[src/rtl/gray_pkg.sv]
// Shared Gray-code helpers for the encoder and the pipelined decoder.
// Functions take words padded to GRAY_MAX_W so one definition serves every width.
package gray_pkg;

   localparam int GRAY_MAX_W = 256;

   // Bit range owned by one decoder stage; empty stages own no bits at all
   typedef struct packed {
      int   hi;
      int   lo;
      logic empty;
   } chunk_t;

   // Binary to Gray, used by the transmit-side encoder
   function automatic logic [GRAY_MAX_W-1:0] bin2gray(input logic [GRAY_MAX_W-1:0] bin);
      return bin ^ (bin >> 1);
   endfunction

   // Resolves bits hi..lo of a partially decoded word. Bits above hi are already
   // binary, bits below lo are left as Gray, and seed is the binary bit at hi+1
   // (zero for the top chunk so its MSB passes straight through).
   function automatic logic [GRAY_MAX_W-1:0] gray2bin_chunk(
      input logic [GRAY_MAX_W-1:0] data,
      input logic                  seed,
      input int                    hi,
      input int                    lo
   );
      logic [GRAY_MAX_W-1:0] res;
      logic                  acc;
      res = data;
      acc = seed;
      for (int i = GRAY_MAX_W - 1; i >= 0; i--) begin
         if (i <= hi && i >= lo) begin
            acc    = acc ^ data[i];
            res[i] = acc;
         end
      end
      return res;
   endfunction

   // Chunk boundaries for stage k when a width-w word is split over s stages.
   // Chunks are ceil(w/s) bits from the MSB down; trailing stages can end up
   // with nothing to resolve and are flagged empty with hi below lo.
   function automatic chunk_t chunk_bounds(input int w, input int s, input int k);
      chunk_t b;
      int     c;
      int     top;
      int     bot;
      c   = (w + s - 1) / s;
      top = w - 1 - k * c;
      bot = w - (k + 1) * c;
      if (bot < 0) begin
         bot = 0;
      end
      if (top < 0) begin
         b.hi    = -1;
         b.lo    = 0;
         b.empty = 1'b1;
      end else begin
         b.hi    = top;
         b.lo    = bot;
         b.empty = 1'b0;
      end
      return b;
   endfunction

endpackage

[src/rtl/gray2bin_stage.sv]
// One decoder pipeline stage: a valid/data register, the XOR chain for its
// chunk and the skid-free ready equation that lets an empty stage fill even
// while everything downstream is stalled.
module gray2bin_stage
   import gray_pkg::*;
#(
   parameter int D_WIDTH  = 8,
   parameter int HI       = 7,
   parameter int LO       = 0,
   parameter bit HAS_SEED = 1'b0
) (
   input  logic               clk,
   input  logic               rst,
   input  logic               up_valid,
   input  logic [D_WIDTH-1:0] up_data,
   input  logic               down_ready,
   output logic               ready,
   output logic               valid,
   output logic [D_WIDTH-1:0] data
);

   logic               seed;
   logic [D_WIDTH-1:0] resolved;
   logic               valid_q;
   logic [D_WIDTH-1:0] data_q;

   // The seed is the already-binary bit just above this chunk in the upstream word
   if (HAS_SEED) begin : g_seed
      assign seed = up_data[HI+1];
   end else begin : g_no_seed
      assign seed = 1'b0;
   end

   assign resolved = D_WIDTH'(gray2bin_chunk(GRAY_MAX_W'(up_data), seed, HI, LO));

   // A stage can take a new word if it is empty or its word is leaving this cycle
   assign ready = !valid_q || down_ready;

   // Valid follows upstream whenever the stage loads, so bubbles propagate too
   always_ff @(posedge clk or posedge rst) begin
      if (rst) begin
         valid_q <= 1'b0;
      end else if (ready) begin
         valid_q <= up_valid;
      end
   end

   // Data only moves when a real word arrives; bubbles leave the register untouched
   always_ff @(posedge clk or posedge rst) begin
      if (rst) begin
         data_q <= '0;
      end else if (ready && up_valid) begin
         data_q <= resolved;
      end
   end

   assign valid = valid_q;
   assign data  = data_q;

endmodule

[src/rtl/gray2bin_pipe.sv]
// Pipelined Gray-to-binary decoder with valid/ready flow control.
// The XOR-prefix chain is cut into STAGES chunks, one per register stage,
// MSB chunk first; the top level only chains the stages together.
module gray2bin_pipe
   import gray_pkg::*;
#(
   parameter int D_WIDTH = 8,
   parameter int STAGES  = 2
) (
   input  logic               clk_i,
   input  logic               rst_i,
   input  logic [D_WIDTH-1:0] in_data_i,
   input  logic               in_valid_i,
   output logic               in_ready_o,
   output logic [D_WIDTH-1:0] out_data_o,
   output logic               out_valid_o,
   input  logic               out_ready_i
);

   logic [STAGES:0]    valid_chain;
   logic [D_WIDTH-1:0] data_chain [STAGES+1];

   assign valid_chain[0] = in_valid_i;
   assign data_chain[0]  = in_data_i;

   for (genvar k = 0; k < STAGES; k++) begin : g_stage
      localparam chunk_t BOUNDS = chunk_bounds(D_WIDTH, STAGES, k);

      logic stage_ready;
      logic down_ready;

      // Ready ripples back from the output; each stage keeps its own wire so
      // the chain is not one vector feeding itself
      if (k == STAGES - 1) begin : g_last
         assign down_ready = out_ready_i;
      end else begin : g_mid
         assign down_ready = g_stage[k+1].stage_ready;
      end

      gray2bin_stage #(
         .D_WIDTH  (D_WIDTH),
         .HI       (BOUNDS.hi),
         .LO       (BOUNDS.lo),
         .HAS_SEED ((k != 0) && !BOUNDS.empty)
      ) u_stage (
         .clk        (clk_i),
         .rst        (rst_i),
         .up_valid   (valid_chain[k]),
         .up_data    (data_chain[k]),
         .down_ready (down_ready),
         .ready      (stage_ready),
         .valid      (valid_chain[k+1]),
         .data       (data_chain[k+1])
      );
   end

   assign in_ready_o  = g_stage[0].stage_ready;
   assign out_valid_o = valid_chain[STAGES];
   assign out_data_o  = data_chain[STAGES];

endmodule

[config.mk]
export PLATFORM = asap7
export DESIGN_NAME = gray2bin_pipe
export DESIGN_NICKNAME = d
export VERILOG_FILES = /design/src/rtl/gray_pkg.sv /design/src/rtl/gray2bin_stage.sv /design/src/rtl/gray2bin_pipe.sv
export SDC_FILE = /design/constraint.sdc
export NUM_CORES = 1
export LEC_CHECK = 0
export BUFFER_PORTS_ARGS = -buffer_cell BUFx2_ASAP7_75t_R
export CAP_MARGIN = 20
export CELL_PAD_IN_SITES_DETAIL_PLACEMENT = 0
export CELL_PAD_IN_SITES_GLOBAL_PLACEMENT = 1
export CORE_MARGIN = 0.75
export CORE_UTILIZATION = 45
export CORNER = BC
export CTS_BUF_LIST = BUFx2_ASAP7_75t_R BUFx4_ASAP7_75t_R BUFx8_ASAP7_75t_R
export CTS_CLUSTER_SIZE = 20
export DETAILED_ROUTE_END_ITERATION = 12
export PLACE_DENSITY = 0.8
export SLEW_MARGIN = 20
export SYNTH_ARGS = -nofsm -noshare
export SYNTH_HDL_FRONTEND = slang
export SYNTH_HIERARCHICAL = 1
export SYNTH_MINIMUM_KEEP_SIZE = 0
export SYNTH_SLANG_ARGS = --single-unit
[constraint.sdc]
# times in ps, capacitances in fF
create_clock -name clk_i -period 175 [get_ports clk_i]
set_input_delay 43.75 -clock clk_i [delete_from_list [all_inputs] [get_ports clk_i]]
set_output_delay 43.75 -clock clk_i [all_outputs]
set_load 0.5 [all_outputs]
==> qor.yml, run 1 <==
cells_and_area:
  fill_cells: 163
  fin_cells: 175
  area_growth_pct: 28.7
  final_area_sq_um: 17.3
  nets: 148
  fin_util_pct: 58.8
  layout_common_cells: "23 x BUFx2, 22 x INVx1, 18 x DFFASRHQNx1, 18 x TIEHIx1, 13 x OA21x2"
  drive_gt1_share_pct: 43.7
  diodes: 0
  final_common_cell: "BUFx2"
worst_setup_path:
  end_kind: "primary output"
  r2r_start: "g_stage[1].u_stage/valid$_DFFE_PP0P_"
  reg2reg_depth: 7
  cp.arrival_ps: 128
  rrSetupSlack_ps: 7
  worstPathRequired_ps: 131
  critical_path_class: "flop to primary output"
  critPathMaxFanout: 2
  r2r_end: "g_stage[0].u_stage/data[7]$_DFFE_PP0P_"
  startpoint_type: "flop"
logic_synthesis:
  synth-seq-cells: 18
  syn_avg_cell_area_sq_um: 0.146
  post_synth_instance_area_sq_um: 13.5
  syn_inst: 92
  seq_area_frac_synth_pct: 50.7
  synth_cell_types: 17
  yosys_warnings: 34
outcome:
  run_status: "complete, no violations"
floorplanning:
  die_w_um: 6.97
  row_count: 20
  die_y_um: 6.97
  initial_utilization_pct: 45.7
  fp.dieArea_sq_um: 48.6
  core-area_sq_um: 29.5
  design.portCount: 22
min_path:
  worst_hold_path_type: "input port to async pin"
timing:
  max_slew_margin_pct: 83.3
  finalCritPeriodShare_pct: 98.3
  finalCriticalPeriod_ps: 172
  setup_viol: 0
  fmaxAchievable_ghz: 5.82
  rsz0062_at_grt: "true"
  whs_ps: 18.9
  clock-skew-final_ps: 2.50
  slew_viol_final: 0
  worst_pin_slew_ps: 53.6
  hold_viol_final: 0
routing:
  vias_per_cell: 4.41
  routed_wl_um: 164
  routedWlPerCell_um: 0.937
  dr.pass1.iters: 2
  dr_total_vias: 772
  drc: 0
  drtAntennaViolNets: 0
  first_iter_violations: 1
placed_design:
  numPlacedInstances: 168
  place_hpwl_um: 135
  numPortBuffers: 21
  routabilityCongestion: 0.459
  placed_area_sq_um: 16.7
clocking:
  cts-root-buf: "BUFx2"
  path_clk_slew_ps: 23
  cts_tree: "built"
  htree_levels: 1
  cts_num_sinks: 18
  clockBufferDepth: 2
  cts_inserted_buffers: 3
  clk_latency_ps: 33
pwr:
  peakVddDrop_mv: 10.5
  p_per_area_nw_per_um2: 28400
  cellLeakagePower_nw: 8.81
  total_power_mw: 0.493
global_route:
  grt_pass1_wl_um: 293
  grt_pass1_vias: 765
  grtUsageTotal_pct: 4.67
  grt_max_degree: 17
  gr-total-overflow: 0
job:
  cap_violations: 0
layout make-up:
cell class | count | area (sq um) | area share (%)
multi-input cells | 48 | 5.29 | 30.6
repair buffers | 25 | 1.90 | 10.9
well taps | 40 | 1.17 | 6.73
clock buffers | 4 | 0.394 | 2.27
inverters | 22 | 0.962 | 5.56
tie cells | 18 | 0.787 | 4.55
flip-flops and latches | 18 | 6.82 | 39.4
report_power, final:
group / leakage, nW / total [mW] / switching [mW] / internal (mW)
combinational: 6.32 / 0.189 / 0.0781 / 0.111
sequential: 2.20 / 0.208 / 0.0167 / 0.191
clock: 0.283 / 0.0965 / 0.0476 / 0.0489
stage by stage:
step	setup TNS, ps	setup WS (ps)
after global placement	0	18.2
after detailed placement	0	18.0
after CTS	0	1.19
after floorplan	0	22.1
final	0	3.05
after global routing	-2.61	-2.61
per-layer routing:
| layer | wire, um | share of wire [%] | GRT usage [%] |
|---|---|---|---|
| M2 | 70 | 43 | 10.3 |
| M5 | 7 | 4.3 | 2.84 |
| M7 | 0 | 0 | 0 |
| M4 | 12 | 7.3 | 1.88 |
| M3 | 74 | 45 | 8.27 |
| M6 | 0 | 0 | 0 |
state kept, by name, indices dropped and copies added (netlist names):
signal / flops
g_stage.u_stage/data: 16
g_stage.u_stage/valid: 2
how the worst max path moves through the flow:
stage,start,end,slack (ps),depth (start not counted)
floorplan,out_ready_i,g_stage[0].u_stage/data[4]$_DFFE_PP0P_,22,5
global placement,out_ready_i,in_ready_o,18,4
detailed placement,out_ready_i,in_ready_o,18,4
CTS,g_stage[1].u_stage/valid$_DFFE_PP0P_,in_ready_o,1,3
global route,g_stage[1].u_stage/valid$_DFFE_PP0P_,in_ready_o,-3,3
finish,g_stage[1].u_stage/valid$_DFFE_PP0P_,in_ready_o,3,3
critical path, stage by stage, from the launching register on:
cell         delay [ps]
DFFASRHQNx1          45
OR2x2                20
OR2x2                18
BUFx3                13
synthesized netlist by cell type:
cell / n / area, sq um
AND2x4: 1 / 0.146
XOR2x2: 2 / 0.321
TIEHIx1: 2 / 0.0875
NAND2x1: 11 / 0.962
AO21x2: 1 / 0.102
XNOR2x1: 4 / 0.700
DFFASRHQNx1: 18 / 6.82
XNOR2x2: 3 / 0.481
OAI21x1: 1 / 0.117
INVx1: 22 / 0.962
AOI21x1: 1 / 0.117
AND2x2: 3 / 0.262
BUFx6f: 2 / 0.292
AO21x1: 1 / 0.0875
OR2x2: 6 / 0.525
NAND2x2: 1 / 0.146
OA21x2: 13 / 1.33
cell families (layout without fill, tap and decap cells):
family | after synthesis | count (layout) | share of synthesized area, %
DFF | 18 | 18 | 50.7
AOI/OAI and AO/OA | 17 | 17 | 13.0
and+or+nand+nor | 22 | 22 | 15.2
buffers and inverters | 24 | 51 | 9.32
xor gates and xnor gates | 9 | 9 | 11.2
other | 2 | 18 | 0.650
repair_timing:
action                                 in CTS  in global routing
hold buffers                                0                  0
endpoints found under the hold margin       0                  0
setup endpoints to repair                   1                  1
pin swaps                                   1                  1
gates resized for setup                     0                  1
cloned                                      0                  0
setup buffers                               2                  1
No activity file was read; power rests on OpenSTA's default activity.
==> run 2, diff against run 1 <==
--- a/config.mk
+++ b/config.mk
@@ -17,4 +17,5 @@
 export DETAILED_ROUTE_END_ITERATION = 12
 export PLACE_DENSITY = 0.8
+export RECOVER_POWER = 100
 export SLEW_MARGIN = 20
 export SYNTH_ARGS = -nofsm -noshare
==> constraint.sdc (replaced) <==
# times in ps, capacitances in fF
create_clock -name clk_i -period 175 [get_ports clk_i]
set_input_delay 43.75 -clock clk_i [delete_from_list [all_inputs] [get_ports clk_i]]
set_output_delay 43.75 -clock clk_i [all_outputs]
set_load 2 [all_outputs]
==> qor.yml, run 2 (synthesized netlist as in run 1, its figures left out) <==
outcome:
  run_status: "complete, no violations"
floorplanning:
  die_y_um: 6.97  # unchanged
  row_count: 20  # unchanged
  initial_utilization_pct: 45.7  # unchanged
  core-area_sq_um: 29.5  # unchanged
  design.portCount: 22  # unchanged
  fp.dieArea_sq_um: 48.6  # unchanged
  die_w_um: 6.97  # unchanged
global_route:
  grt_max_degree: 17  # unchanged
  grtUsageTotal_pct: 4.95  # +0.27 points
  grt_pass1_wl_um: 312  # +6.5%
  grt_pass1_vias: 788  # +3.0%
  gr-total-overflow: 0  # unchanged
pwr:
  cellLeakagePower_nw: 8.58  # -2.5%
  p_per_area_nw_per_um2: 27900  # -1.9%
  peakVddDrop_mv: 11.4  # +8.1%
timing:
  finalCritPeriodShare_pct: 98.6  # +0.39 points
  finalCriticalPeriod_ps: 173  # +0.683 ps
  setup_slack_ps: 2.36  # -0.683 ps
  hold_viol_final: 0  # unchanged
  slew_viol_final: 0  # unchanged
  fmaxAchievable_ghz: 5.79  # -0.40%
  worst_pin_slew_ps: 52.9  # -0.697 ps
  whs_ps: 20.4  # +1.50 ps
  max_slew_margin_pct: 83.5  # +0.22 points
  clock-skew-final_ps: 2.27  # -0.226 ps
  final.setup.tns_ps: 0  # unchanged
  setup_viol: 0  # unchanged
  rsz0062_at_grt: "true"
routing:
  drc: 0  # unchanged
  routed_wl_um: 166  # +1.2%
  dr.pass1.iters: 2  # unchanged
  first_iter_violations: 5  # +4
  dr_total_vias: 763  # -1.2%
  vias_per_cell: 4.39  # -0.60%
  routedWlPerCell_um: 0.954  # +1.8%
  drtAntennaViolNets: 0  # unchanged
clocking:
  cts-root-buf: "BUFx2"
  clk_latency_ps: 32  # about the same
  cts_tree: "built"
  cts_hold_buf: 0  # unchanged
  cts_inserted_buffers: 3  # unchanged
  cts_num_sinks: 18  # unchanged
  path_clk_slew_ps: 21  # -2 ps
  clockBufferDepth: 2  # unchanged
  htree_levels: 1  # unchanged
worst_setup_path:
  cp.arrival_ps: 129  # about the same
  end_kind: "primary output"
  worstPathRequired_ps: 131  # about the same
  critical_path_class: "flop to primary output"
  startpoint_type: "flop"
  critPathMostFrequentCell: "OR2x2"
  critPathSlowestCell: "DFFASRHQNx1"
  path_cells: "OR2x2, OR2x2, BUFx3"
  critPathMaxFanout: 2  # unchanged
  critPathMaxStageDelay_ps: 45  # about the same
cells_and_area:
  layout_common_cells: "23 x BUFx2, 22 x INVx1, 18 x DFFASRHQNx1, 18 x TIEHIx1, 13 x OA21x2"
  seq_area_sq_um: 6.82  # unchanged
  fin_cells: 174  # -0.57%
  multi_input_area_sq_um: 5.23  # -1.1%
  diodes: 0  # unchanged
  fin_util_pct: 58.0  # -0.79 points
  final_common_cell: "BUFx2"
  fill_cells: 204  # +25%
  nets: 148  # unchanged
  area_growth_pct: 27.0
  largest_reg_flops: 16  # unchanged
  drive_gt1_share_pct: 42.5  # -1.2 points
placed_design:
  routabilityCongestion: 0.459  # about the same
  place_hpwl_um: 136  # +1.2%
  numPortBuffers: 21  # unchanged
  place_ws_ps: 15.6  # -2.34 ps
  numPlacedInstances: 168  # unchanged
job:
  cap_violations: 0  # unchanged
min_path:
  worst_hold_path_type: "input port to async pin"
==> run 2: stage by stage <==
step / instance area, sq um / power [mW]
after CTS: 17.1 / 0.482
after floorplan: 14.2 / 0.374
after global placement: 16.7 / 0.412
after detailed placement: 16.7 / 0.414
after global routing: 17.1 / 0.499
final: 17.1 / 0.477
==> run 2: worst paths after layout <==
path / startpoint / end / slack [ps] / cells after the start
setup / recovery: g_stage[1].u_stage/valid$_DFFE_PP0P_ / in_ready_o / 2 / 3
min in group clk_i: in_valid_i / g_stage[0].u_stage/valid$_DFFE_PP0P_ / 22 / 3
max in group asynchronous: rst_i / g_stage[1].u_stage/valid$_DFFE_PP0P_ / 143 / 2
setup reg to reg: g_stage[1].u_stage/valid$_DFFE_PP0P_ / g_stage[0].u_stage/data[7]$_DFFE_PP0P_ / 8 / 7
hold / removal: rst_i / g_stage[0].u_stage/data[7]$_DFFE_PP0P_ / 20 / 2
hold reg to reg: g_stage[1].u_stage/data[3]$_DFFE_PP0P_ / g_stage[1].u_stage/data[3]$_DFFE_PP0P_ / 49 / 2
==> run 2: what timing repair did <==
| action | 4_1_cts | 5_1_grt |
|---|---|---|
| cloned | 0 | 0 |
| pin swaps | 1 | 1 |
| setup buffers | 2 | 1 |
| endpoints found under the setup margin | 1 | 1 |
| gates resized for setup | 1 | 0 |
==> run 2: layout make-up <==
class                           instances  area share (%)
Clock buffer                            3            1.28
Inverter                               22            5.63
Multi-Input combinational cell         48            30.6
Sequential cell                        18            39.9
Tap cell                               40            6.83
Tie cell                               18            4.61
Timing Repair Buffer                   25            11.1
==> run 2: worst max-delay path: cells and delay by family (launching register included) <==
kind	cells	cell delay [ps]
buffers and inverters	1	14
DFF	1	45
and+or+nand+nor	2	37
==> run 2: where the power goes <==
group / total (mW) / switching, mW / leakage, nW / internal, mW
clock: 0.0674 / 0.0440 / 0.130 / 0.0235
combinational: 0.202 / 0.0912 / 6.25 / 0.111
sequential: 0.207 / 0.0164 / 2.20 / 0.191
total: 0.477 / 0.152 / 8.58 / 0.325
==> run 2: metal layers <==
metal  GRT usage, %  routed length (um)
M7                0                   0
M6                0                   0
M5             3.19                   9
M4             1.97                  11
M3             8.79                  72
M2             10.7                  73
==> run 3, diff against run 2 <==
- ABC_AREA: unset -> 1
==> qor.yml, run 3 <==
global_route:
  grt_pass1_wl_um: 368  # +18%
  gr-total-overflow: 0  # unchanged
  grt_max_degree: 12  # -5
  grtUsageTotal_pct: 5.58  # +0.63 points
  grt_pass1_vias: 936  # +19%
routing:
  first_iter_violations: 24  # +19
  routed_wl_um: 214  # +29%
  vias_per_cell: 4.82  # +9.9%
  dr_total_vias: 978  # +28%
  drtAntennaViolNets: 0  # unchanged
  dr_wl_m4_um: 11  # unchanged
  drc: 0  # unchanged
  wl_m2_um: 93  # +27%
  routedWlPerCell_um: 1.05  # +10%
  wl_m3_um: 102  # +42%
  dr.pass1.iters: 2  # unchanged
logic_synthesis:
  synthTopCellsByArea: "DFFASRHQNx1 46%, AO21x1 9.4%, INVx1 7.3%"
  syn_avg_cell_area_sq_um: 0.135  # -8.0%
  synth.most_common_cell: "INVx1"
  syn_inst: 111  # +21%
  seq_area_frac_synth_pct: 45.7  # -5.0 points
  synth_ff_type: "DFFASRHQNx1"
  post_synth_instance_area_sq_um: 14.9  # +11%
  synth_cell_types: 21  # +4
  yosys_warnings: 34  # unchanged
  synth_top_area_cell: "DFFASRHQNx1"
  synth-async-reset-ratio_pct: 100  # unchanged
  synth_top_area_share_pct: 45.7  # -5.0 points
  synth-seq-cells: 18  # unchanged
  synth_common_cells: "25 x INVx1, 18 x DFFASRHQNx1, 16 x AO21x1, 7 x AND2x2"
floorplanning:
  initial_utilization_pct: 46.0  # +0.35 points
  core-area_sq_um: 32.5  # +10%
  fp.dieArea_sq_um: 52.7  # +8.6%
  design.portCount: 22  # unchanged
  die_y_um: 7.26  # +4.2%
  die_w_um: 7.26  # +4.2%
  row_count: 21  # +5.0%
timing:
  worst_pin_slew_ps: 56.5  # +3.57 ps
  finalCriticalPeriod_ps: 174  # +1.53 ps
  max_slew_margin_pct: 82.4  # -1.1 points
  rsz0062_at_grt: "true"
  setup_viol: 0  # unchanged
  finalCritPeriodShare_pct: 99.5  # +0.87 points
  clock-skew-final_ps: 2.39  # +0.117 ps
  final.setup.tns_ps: 0  # unchanged
  slew_viol_final: 0  # unchanged
  fmaxAchievable_ghz: 5.74  # -0.88%
  hold_viol_final: 0  # unchanged
cells_and_area:
  drive_gt1_share_pct: 37.3  # -5.3 points
  area_growth_pct: 31.4
  nets: 174  # +18%
  final_common_cell: "BUFx2"
  final_area_sq_um: 19.6  # +15%
  fin_util_pct: 60.5  # +2.5 points
  layout_common_cells: "23 x BUFx2, 22 x INVx1, 18 x DFFASRHQNx1, 18 x TIEHIx1, 16 x AO21x1"
  largest_reg_flops: 16  # unchanged
  diodes: 0  # unchanged
placed_design:
  routabilityCongestion: 0.469  # +2.0%
  place_hpwl_um: 181  # +32%
  placed_area_sq_um: 18.6  # +12%
  numPortBuffers: 21  # unchanged
pwr:
  p_per_area_nw_per_um2: 25100  # -10%
  cellLeakagePower_nw: 9.42  # +9.8%
  peakVddDrop_mv: 11.5  # +1.0%
clocking:
  cts_hold_buf: 0  # unchanged
  htree_levels: 1  # unchanged
  clk_latency_ps: 33  # about the same
  path_clk_slew_ps: 23  # +2 ps
  cts-root-buf: "BUFx2"
  cts_tree: "built"
  cts_inserted_buffers: 3  # unchanged
  cts_num_sinks: 18  # unchanged
  clockBufferDepth: 2  # unchanged
worst_setup_path:
  worstPathRequired_ps: 131  # about the same
  critPathMaxFanout: 3  # +1
  startpoint_type: "flop"
  cp.arrival_ps: 130  # +2 ps
  critical_path_class: "flop to primary output"
  end_kind: "primary output"
job:
  cap_violations: 0  # unchanged
outcome:
  run_status: "complete, no violations"
min_path:
  worst_hold_path_type: "input port to async pin"
## run 3: where the power goes
part,internal (mW),leakage [nW],switching (mW),total [mW]
registers,0.174,2.12,0.0114,0.185
logic,0.0970,7.02,0.112,0.209
clock network,0.0489,0.283,0.0489,0.0978
total,0.320,9.42,0.172,0.492
## run 3: final timing paths
path	start	cells after the start	end	slack [ps]
setup / recovery	g_stage[1].u_stage/valid$_DFFE_PP0P_	5	in_ready_o	0.8
hold / removal	rst_i	2	g_stage[1].u_stage/valid$_DFFE_PP0P_	19
setup reg to reg	g_stage[1].u_stage/valid$_DFFE_PP0P_	8	g_stage[1].u_stage/data[2]$_DFFE_PP0P_	4
hold reg to reg	g_stage[0].u_stage/data[5]$_DFFE_PP0P_	1	g_stage[0].u_stage/data[5]$_DFFE_PP0P_	42
max in group asynchronous	rst_i	2	g_stage[0].u_stage/data[2]$_DFFE_PP0P_	143
min in group clk_i	in_data_i[1]	2	g_stage[0].u_stage/data[1]$_DFFE_PP0P_	20
## run 3: logic make-up after synthesis
| kind of cell | Yosys count | share of synthesized area (%) |
|---|---|---|
| compound gates | 27 | 17.9 |
| xor+xnor | 4 | 4.39 |
| buf+inv | 30 | 10.7 |
| flops | 18 | 45.7 |
| other cells | 2 | 0.585 |
| simple gates | 30 | 20.8 |
## run 3: metrics by stage
| stage | setup WS [ps] | hold slack, ps | instances | power [mW] |
|---|---|---|---|---|
| after global routing | -4.89 | 18.9 | 203 | 0.511 |
| after floorplan | 14.2 | 38.1 | 127 | 0.346 |
| after detailed placement | 1.71 | 40.9 | 193 | 0.391 |
| final | 0.837 | 18.7 | 203 | 0.492 |
| after global placement | 4.35 | 41.7 | 193 | 0.389 |
| after CTS | 0.836 | 19.5 | 198 | 0.488 |
## run 3: cell type report
cell class	count	area [sq um]
Clock buffer	4	0.394
Fill cell	196	12.8
Inverter	28	1.36
Multi-Input combinational cell	61	6.43
Sequential cell	18	6.82
Tap cell	42	1.22
Tie cell	18	0.787
Timing Repair Buffer	32	2.62
## run 3: critical path: stages, from the launching register on
cell         delay, ps
DFFASRHQNx1         50
INVx4                8
NAND2x2              9
INVx2                7
NAND2x1              7
BUFx3               15
## run 3: layer usage
layer  global-route usage [%]  vias to the layer above  share of wire (%)
M2                       12.5                      525                 43
M3                       11.1                       29                 48
M6                          0                        0                  0
M5                       2.25                        0                3.3
M7                          0                        -                  0
M4                       1.64                       11                5.1
M1                          -                      413                  -
## run 3: what timing repair did
action | 4_1_cts | 5_1_grt
setup buffers | 1 | 5
setup endpoints to repair | 1 | 9
resized for setup | 3 | 1
pin swaps | 1 | 2
cloned | 0 | 0
